<file path="src/rtl/vga_tile_renderer.sv">
// VGA scan-out engine: ROWS x COLS grid of BPC-bit cells, each upscaled to CELL_W x CELL_H
// pixels through a live 12-bit palette, with a per-frame snapshot of the cell map.
module vga_tile_renderer #(
  parameter int H_SYNC   = 96,
  parameter int H_BACK   = 48,
  parameter int H_ACTIVE = 640,
  parameter int H_FRONT  = 16,
  parameter int V_SYNC   = 2,
  parameter int V_BACK   = 33,
  parameter int V_ACTIVE = 480,
  parameter int V_FRONT  = 10,
  parameter int CLK_DIV  = 2,
  parameter int COLS     = 16,
  parameter int ROWS     = 12,
  parameter int CELL_W   = 40,
  parameter int CELL_H   = 40,
  parameter int BPC      = 2
) (
  input  logic                       clock,
  input  logic                       reset,
  input  logic [ROWS*COLS*BPC-1:0]   data,
  input  logic [(2**BPC)*12-1:0]     palette,
  output logic                       hSync,
  output logic                       vSync,
  output logic [3:0]                 r,
  output logic [3:0]                 g,
  output logic [3:0]                 b,
  output logic                       frame_start
);

  localparam int H_TOTAL = H_SYNC + H_BACK + H_ACTIVE + H_FRONT;
  localparam int V_TOTAL = V_SYNC + V_BACK + V_ACTIVE + V_FRONT;
  localparam int NCELL   = ROWS * COLS;

  localparam int DW = (CLK_DIV > 1) ? $clog2(CLK_DIV) : 1;
  localparam int HW = $clog2(H_TOTAL + 1);
  localparam int VW = $clog2(V_TOTAL + 1);
  localparam int XW = (CELL_W > 1) ? $clog2(CELL_W) : 1;
  localparam int YW = (CELL_H > 1) ? $clog2(CELL_H) : 1;
  localparam int CW = $clog2(COLS + 1);
  localparam int RW = $clog2(ROWS + 1);
  localparam int IW = (NCELL > 1) ? $clog2(NCELL) : 1;

  localparam logic [DW-1:0] DIV_LAST  = DW'(CLK_DIV - 1);
  localparam logic [HW-1:0] H_LAST    = HW'(H_TOTAL - 1);
  localparam logic [HW-1:0] H_SYNC_C  = HW'(H_SYNC);
  localparam logic [HW-1:0] H_START_C = HW'(H_SYNC + H_BACK);
  localparam logic [HW-1:0] H_END_C   = HW'(H_SYNC + H_BACK + H_ACTIVE);
  localparam logic [VW-1:0] V_LAST    = VW'(V_TOTAL - 1);
  localparam logic [VW-1:0] V_SYNC_C  = VW'(V_SYNC);
  localparam logic [VW-1:0] V_START_C = VW'(V_SYNC + V_BACK);
  localparam logic [VW-1:0] V_END_C   = VW'(V_SYNC + V_BACK + V_ACTIVE);
  localparam logic [XW-1:0] X_LAST    = XW'(CELL_W - 1);
  localparam logic [YW-1:0] Y_LAST    = YW'(CELL_H - 1);
  localparam logic [CW-1:0] COLS_C    = CW'(COLS);
  localparam logic [RW-1:0] ROWS_C    = RW'(ROWS);

  logic [DW-1:0] div;
  logic [HW-1:0] h, h_next;
  logic [VW-1:0] v, v_next;
  logic [XW-1:0] x_in_cell;
  logic [YW-1:0] y_in_cell;
  logic [CW-1:0] col;
  logic [RW-1:0] row;
  logic          tick, h_wrap, v_wrap, frame_wrap, h_act, v_act, in_grid;
  logic [IW-1:0] cell_idx;
  logic [BPC-1:0] cell_val;
  logic [ROWS*COLS*BPC-1:0] snap;

  logic           act1, grid1, hs1, vs1;
  logic [BPC-1:0] cell1;
  logic [11:0]    pix;

  assign tick       = (div == DIV_LAST);
  assign h_wrap     = (h == H_LAST);
  assign v_wrap     = (v == V_LAST);
  assign frame_wrap = tick && h_wrap && v_wrap;
  assign h_next     = h_wrap ? '0 : h + 1'b1;
  assign v_next     = v_wrap ? '0 : v + 1'b1;
  assign h_act      = (h >= H_START_C) && (h < H_END_C);
  assign v_act      = (v >= V_START_C) && (v < V_END_C);
  assign in_grid    = (col < COLS_C) && (row < ROWS_C);
  assign cell_idx   = IW'(row) * IW'(COLS) + IW'(col);

  always_ff @(posedge clock or negedge reset) begin
    if (!reset) div <= '0;
    else        div <= tick ? '0 : div + 1'b1;
  end

  always_ff @(posedge clock or negedge reset) begin
    if (!reset) begin
      h <= '0;
      v <= '0;
    end else if (tick) begin
      h <= h_next;
      if (h_wrap) v <= v_next;
    end
  end

  // Cell sub-counters are cleared one tick ahead so they are valid on the first active pixel;
  // col/row saturate at COLS/ROWS, which marks everything beyond the grid.
  always_ff @(posedge clock or negedge reset) begin
    if (!reset) begin
      x_in_cell <= '0;
      col       <= '0;
      y_in_cell <= '0;
      row       <= '0;
    end else if (tick) begin
      if (h_next == H_START_C) begin
        x_in_cell <= '0;
        col       <= '0;
      end else if (h_act) begin
        if (x_in_cell == X_LAST) begin
          x_in_cell <= '0;
          if (col != COLS_C) col <= col + 1'b1;
        end else begin
          x_in_cell <= x_in_cell + 1'b1;
        end
      end
      if (h_wrap) begin
        if (v_next == V_START_C) begin
          y_in_cell <= '0;
          row       <= '0;
        end else if (v_act) begin
          if (y_in_cell == Y_LAST) begin
            y_in_cell <= '0;
            if (row != ROWS_C) row <= row + 1'b1;
          end else begin
            y_in_cell <= y_in_cell + 1'b1;
          end
        end
      end
    end
  end

  always_ff @(posedge clock or negedge reset) begin
    if (!reset) begin
      snap        <= '0;
      frame_start <= 1'b0;
    end else begin
      frame_start <= frame_wrap;
      if (frame_wrap) snap <= data;
    end
  end

  always_comb begin
    cell_val = '0;
    for (int unsigned i = 0; i < NCELL; i++) begin
      if (cell_idx == IW'(i)) cell_val = snap[i*BPC +: BPC];
    end
  end

  // Sync stage resets to the inactive level so the first low hSync lands on the 2nd tick.
  always_ff @(posedge clock or negedge reset) begin
    if (!reset) begin
      act1  <= 1'b0;
      grid1 <= 1'b0;
      cell1 <= '0;
      hs1   <= 1'b1;
      vs1   <= 1'b1;
    end else if (tick) begin
      act1  <= h_act && v_act;
      grid1 <= in_grid;
      cell1 <= in_grid ? cell_val : '0;
      hs1   <= (h >= H_SYNC_C);
      vs1   <= (v >= V_SYNC_C);
    end
  end

  always_comb begin
    pix = palette[11:0];
    for (int unsigned k = 0; k < 2**BPC; k++) begin
      if (grid1 && (cell1 == BPC'(k))) pix = palette[k*12 +: 12];
    end
  end

  always_ff @(posedge clock or negedge reset) begin
    if (!reset) begin
      hSync     <= 1'b1;
      vSync     <= 1'b1;
      {r, g, b} <= '0;
    end else if (tick) begin
      hSync     <= hs1;
      vSync     <= vs1;
      {r, g, b} <= act1 ? pix : '0;
    end
  end

endmodule

</file>
<file path="config.mk">
export PLATFORM = asap7
export DESIGN_NAME = vga_tile_renderer
export DESIGN_NICKNAME = d
export VERILOG_FILES = /design/src/rtl/vga_tile_renderer.sv
export SDC_FILE = /design/constraint.sdc
export NUM_CORES = 1
export LEC_CHECK = 0
export ABC_AREA = 1
export BUFFER_PORTS_ARGS = -buffer_cell BUFx2_ASAP7_75t_R
export CORE_ASPECT_RATIO = 0.75
export CORE_UTILIZATION = 35
export CORNER = TC
export DETAILED_ROUTE_END_ITERATION = 6
export PLACE_DENSITY = 0.64
export SYNTH_ARGS = -nofsm -noshare
export SYNTH_HDL_FRONTEND = slang
export SYNTH_SLANG_ARGS = --single-unit
</file>
<file path="constraint.sdc">
# times in ps, capacitances in fF
create_clock -name clock -period 1490 [get_ports clock]
set_input_delay 149 -clock clock [delete_from_list [all_inputs] [get_ports clock]]
set_output_delay 149 -clock clock [all_outputs]
set_load 2 [all_outputs]
</file>
==> results of run 1 <==
-- critical path: cells and delay by family, from the launching register on --
kind,cells,cell delay [ps]
flops,1,62
buf+inv,3,53
compound gates,23,324
simple gates,74,1305
-- synthesized netlist by cell type, types with 3 or more instances --
cell / number / area (µm²)
AO21x1: 458 / 40.07
DFFASRHQNx1: 447 / 169.4
AND3x1: 398 / 34.82
INVx1: 307 / 13.43
NOR2x1: 283 / 24.76
BUFx2: 175 / 12.76
OR3x1: 163 / 14.26
NAND3x1: 80 / 12.83
NOR3x1: 61 / 9.783
OA21x2: 51 / 5.205
NAND2x1: 42 / 3.674
AND2x2: 40 / 3.499
AOI21x1: 39 / 4.549
OAI21x1: 35 / 4.082
AOI211x1: 14 / 2.449
XOR2x2: 12 / 1.925
AND4x1: 6 / 0.6124
AND5x1: 6 / 0.6998
AO32x1: 6 / 0.6998
OR4x1: 5 / 0.5103
AOI22x1: 4 / 0.5832
OA211x2: 4 / 0.4666
BUFx6f: 3 / 0.4374
INVx2: 3 / 0.1750
NOR2x2: 3 / 0.4374
OR5x1: 3 / 0.3499
-- metal layers --
metal	track usage [%]	share of wire [%]
M7	0	0
M6	0	0.036
M5	2.510	4.0
M4	4.096	15
M3	19.56	43
M2	27.96	38
-- metrics by stage --
stage / area (µm²) / setup WS (ps) / power, mW / TNS [ps] / hold WS, ps
global placement: 421.6 / -274.9 / 0.2353 / -539.6 / 58.62
detailed placement: 421.6 / -289.9 / 0.2352 / -568.9 / 57.48
floorplan: 384.1 / -177.7 / 0.2055 / -355.0 / 44.03
CTS: 432.8 / -289.8 / 0.5069 / -569.1 / 47.54
finish: 433.6 / -292.2 / 0.5040 / -575.5 / 44.07
global route: 433.6 / -373.7 / 0.5193 / -741.1 / 45.52
-- cell type report --
cell class              count  area share, %
flip-flops and latches    447          39.08
multi-input cells        1724          38.76
repair buffers            559          10.18
tie cells                 447          4.509
inverters                 311          3.171
clock buffers              33          2.128
well taps                 258          1.735
clock inverters            15         0.4371
-- flip-flops by register name, indices dropped and copies added (netlist names), 2 cells and up --
signal and count:
snap 384, h 10, v 10, x_in_cell 6, y_in_cell 6, col 5
b 4, g 4, r 4, row 4, cell1 2
-- path summary, 6_finish.rpt --
| check | startpoint | to | slack, ps | cells past startpoint |
|---|---|---|---|---|
| worst max-delay path | row[0]$_DFFE_PN0P_ | cell1[0]$_DFFE_PN0P_ | -292 | 100 |
| worst min-delay path | reset | snap[213]$_DFFE_PN0P_ | 44 | 1 |
| worst max register to register | row[0]$_DFFE_PN0P_ | cell1[0]$_DFFE_PN0P_ | -292 | 100 |
| worst min register to register | grid1$_DFFE_PN0P_ | grid1$_DFFE_PN0P_ | 57 | 1 |
| max in group asynchronous | reset | snap[47]$_DFFE_PN0P_ | 1078 | 4 |
| min in group clock | grid1$_DFFE_PN0P_ | grid1$_DFFE_PN0P_ | 57 | 1 |
-- repair_timing --
item | CTS | global route
setup endpoints to repair | 2 | 2
gates resized for setup | 2 | 0
pin swaps | 4 | 2
-- where the power goes --
part	internal, mW	total, mW	switching [mW]
Combinational	0.0162	0.0394	0.0230
Clock	0.136	0.274	0.137
Sequential	0.191	0.191	0
-- logic make-up (layout without fill, tap and decap cells) --
group,count (synthesis),count (layout)
AND/OR/NAND/NOR,1096,1096
AO/OA/AOI/OAI,616,616
buffers and inverters,491,918
flip-flops,447,447
XOR/XNOR,12,12
other,1,447
==> flow_summary.yaml, run 1 <==
placement:
  place.gp.congestion: 0.5820
  dp_hpwl_um: 7874
  dp.cells: 3744
  portBuffers: 448
final_layout:
  fill_cells: 5305
  nets: 3950
  drive_above_1_share_pct: 20.70
  final_common_cell: "AO21x1"
  antenna_cells: 0
  final_core_util_pct: 41.91
  multi_input_area_um2: 168.1
  syn_to_final_growth_pct: 18.93
  regArea_um2: 169.4
  final_cells: 3794
  final_cell_mix: "AO21x1, BUFx2, DFFASRHQNx1, TIEHIx1, AND3x1"
critical_path:
  critPathKind: "flip-flop to flip-flop"
  crit_top_cell: "NAND3x1"
  slowest_stage: "DFFASRHQNx1"
  crit_arrival_ps: 1864
  cp-end-kind: "flip-flop"
  slowest_delay_ps: 62
  cp_max_fo: 8
  cp-start-kind: "flip-flop"
  cp_data_required_time_ps: 1572
run_status:
  violations: "max-slew violations, negative setup slack"
  status: "finished, violations left"
timing:
  skew_ps: 12.40
  rsz0062_at_grt: "true"
  period_minus_slack_ps: 1782
  finalHoldViolCount: 0
  finalSetupViolations: 2
  fmax_mhz: 561.1
  post-route-worst-setup-slack_ps: -292.2
  slew_headroom_pct: -0.1377
  slew_viol_final: 5
  worstMarginPinSlew_ps: 320.4
  period_share_pct: 119.6
floorplan:
  fp.dieH_um: 29.95
  core_area_mm2: 0.001035
  dieArea_mm2: 0.001176
  rows: 103
  start_util_pct: 35.24
  io_pins: 449
  dieWidth_um: 39.27
detailed_routing:
  wl_m4_um: 1623
  wirelength_m2_um: 4265
  wl_per_cell_um: 2.921
  ant_nets: 0
  vias: 28580
  wirelength_um: 11080
  drt_iter0_markers: 894
  dr.pass1.iters: 4
  wl_m3_um: 4747
  vias_per_cell: 7.532
  drcViolationCount: 0
clock_network:
  numClockSinks: 447
  cts_buffers: 26
  hold_buffers: 0
  clkTransAtPathRegs_ps: 21
  cts-root-buf: "BUFx8"
  ctsHtreeMaxLevel: 1
  clock_path_buffers: 3
  worstSkewPairLatency_ps: 103
  cts_tree: "built"
  post-cts-setup-buffers: 0
grt:
  grt_max_degree: 174
  grt_pass1_wl_um: 15610
  grt_pass1_vias: 24660
  overflow: 0
  track_usage_pct: 10.92
synthesis:
  synth_ff_type: "DFFASRHQNx1"
  yosys_warnings: 1
  ys_types: 37
  synth_simple_gate_area_share_pct: 29.42
  synthAdderAreaFrac_pct: 0
  async_flop_share_pct: 100.0
  syn_area_per_cell_um2: 0.1369
  syn-instance-count: 2663
  synth_compound_area_share_pct: 16.13
  yosysSeqAreaShare_pct: 46.47
  netlist_area_um2: 364.6
  synth_comb_area_leader: "simple AND/OR/NAND/NOR gates"
  ys_ff_latch: 447
  synth_xor_area_share_pct: 0.5278
pwr:
  p_leak_nw: 349.8
  peakVddDrop_v: 0.001070
  powerDensity_mw_per_mm2: 1162
job:
  cap_violations: 0
worst_hold_path:
  hold_path_class: "input pin to async pin"
Power figures use the tool's default switching activity.
==> run 2: changes to the inputs <==
--- a/config.mk
+++ b/config.mk
@@ -8,10 +8,10 @@
 export ABC_AREA = 1
 export BUFFER_PORTS_ARGS = -buffer_cell BUFx2_ASAP7_75t_R
 export CORE_ASPECT_RATIO = 0.75
-export CORE_UTILIZATION = 35
+export CORE_UTILIZATION = 30
 export CORNER = TC
 export DETAILED_ROUTE_END_ITERATION = 6
-export PLACE_DENSITY = 0.64
+export PLACE_DENSITY = 0.58
 export SYNTH_ARGS = -nofsm -noshare
 export SYNTH_HDL_FRONTEND = slang
 export SYNTH_SLANG_ARGS = --single-unit
==> flow_summary.yaml, run 2 (same netlist as run 1, synthesis figures left out) <==
pwr:
  peakVddDrop_v: 0.0007651
  switchingPower_mw: 0.1580
  switching_share_pct: 31.66
  p_seq_share_pct: 38.3
  intPower_mw: 0.3408
  powerDensity_mw_per_mm2: 1146
  total_power_mw: 0.4991
  p_leak_nw: 353.9
  clockPowerShare_pct: 54.0
  combPwrFrac_pct: 7.7
clock_network:
  hold_buffers: 0
  clock_path_buffers: 3
  numClockSinks: 447
  cts-root-buf: "BUFx8"
  ctsHtreeMaxLevel: 1
  clkTransAtPathRegs_ps: 20
  cts_tree: "built"
  cts_buffers: 26
  worstSkewPairLatency_ps: 106
timing:
  setup_tns_ps: -589.2
  skew_ps: 12.85
  rsz0062_at_grt: "true"
  finalSetupViolations: 2
  fmax_mhz: 559.6
  post-route-worst-setup-slack_ps: -297.0
  finalHoldViolCount: 0
  slew_headroom_pct: -16.38
  period_share_pct: 119.9
  slew_viol_final: 66
  period_minus_slack_ps: 1787
  worstMarginPinSlew_ps: 372.4
final_layout:
  largest-register: "snap"
  syn_to_final_growth_pct: 19.41
  largest_reg_flops: 384
  antenna_cells: 0
  final_cell_mix: "AO21x1, BUFx2, DFFASRHQNx1, TIEHIx1, AND3x1"
  largestRegisters: "snap (384), h (10), v (10)"
  final_common_cell: "AO21x1"
  nets: 3968
  final_core_util_pct: 36.16
  drive_above_1_share_pct: 21.05
grt:
  track_usage_pct: 9.680
  grt_pass1_wl_um: 16010
  grt_max_degree: 173
  overflow: 0
  grt_pass1_vias: 24980
critical_path:
  cp_max_fo: 7
  slowest_stage: "DFFASRHQNx1"
  cp_data_required_time_ps: 1571
  cp-start-kind: "flip-flop"
  slowest_delay_ps: 61
  critPathKind: "flip-flop to flip-flop"
  worstRegToRegCells: 98
  crit_top_cell: "NOR3x1"
  crit_arrival_ps: 1868
  cp-end-kind: "flip-flop"
floorplan:
  dieWidth_um: 42.26
  fp.dieH_um: 32.19
  core_area_mm2: 0.001204
  io_pins: 449
  dieArea_mm2: 0.001360
  rows: 111
  start_util_pct: 30.28
job:
  cap_violations: 0
detailed_routing:
  wl_m3_um: 5236
  drt_iter0_markers: 671
  wl_per_cell_um: 2.966
  drcViolationCount: 0
  dr.pass1.iters: 4
  wirelength_m2_um: 4441
  wirelength_um: 11360
  vias: 28460
  highest_layer: "M5"
  vias_per_cell: 7.429
  ant_nets: 0
  wl_m4_um: 1169
run_status:
  status: "finished, violations left"
  violations: "max-slew violations, negative setup slack"
placement:
  dp_slack_ps: -309.8
  place.gp.congestion: 0.5556
  portBuffers: 448
  dp_hpwl_um: 8163
worst_hold_path:
  hold_path_class: "input pin to async pin"
==> run 2: worst paths after layout <==
| path | startpoint | end | slack (ps) |
|---|---|---|---|
| max reg2reg | col[4]$_DFFE_PN0P_ | cell1[1]$_DFFE_PN0P_ | -297 |
| min reg2reg | grid1$_DFFE_PN0P_ | grid1$_DFFE_PN0P_ | 57 |
| max in group asynchronous | reset | hSync$_DFFE_PN1P_ | 1144 |
| min | reset | snap[210]$_DFFE_PN0P_ | 49 |
| max | col[4]$_DFFE_PN0P_ | cell1[1]$_DFFE_PN0P_ | -297 |
| min in group clock | grid1$_DFFE_PN0P_ | grid1$_DFFE_PN0P_ | 57 |
==> run 2: critical path, delay by kind of cell (launching register included) <==
family | cells | cell delay [ps]
compound gates | 26 | 384
buf+inv | 4 | 87
flops | 1 | 61
simple gates | 68 | 1217
==> run 2: per-stage QoR <==
step / std cells / area [µm²] / hold WS [ps]
global placement: 3778 / 423.1 / 57.43
finish: 3831 / 435.4 / 49.15
CTS: 3828 / 434.0 / 54.08
floorplan: 3109 / 384.1 / 44.03
detailed placement: 3778 / 423.1 / 57.48
global route: 3831 / 435.4 / 47.39
==> run 2: timing repair <==
action	CTS	global route
pin swaps	0	2
setup buffers	3	0
setup endpoints to repair	2	2
resized for setup	0	1
==> run 2: power by group through the flow <==
stage / clock network, mW / registers [mW] / logic, mW
finish: 0.270 / 0.191 / 0.0387
global route: 0.284 / 0.191 / 0.0414
CTS: 0.273 / 0.191 / 0.0388
detailed placement: 0 / 0.196 / 0.0387
global placement: 0 / 0.196 / 0.0387
floorplan: 0 / 0.196 / 0.00913
==> run 2: layout make-up <==
type | count | area (µm²)
multi-input cells | 1724 | 168.1
clock buffers | 35 | 9.244
clock inverters | 12 | 1.385
inverters | 311 | 13.73
tie cells | 447 | 19.55
repair buffers | 577 | 45.85
fillers | 5957 | 768.7
flip-flops and latches | 447 | 169.4
well taps | 278 | 8.106
==> run 2: metal layers <==
layer,global-route usage [%],vias to the layer above
M5,2.503,0
M6,0,0
M1,-,10220
M3,18.88,1933
M4,2.578,340
M7,0,-
M2,23.52,15970
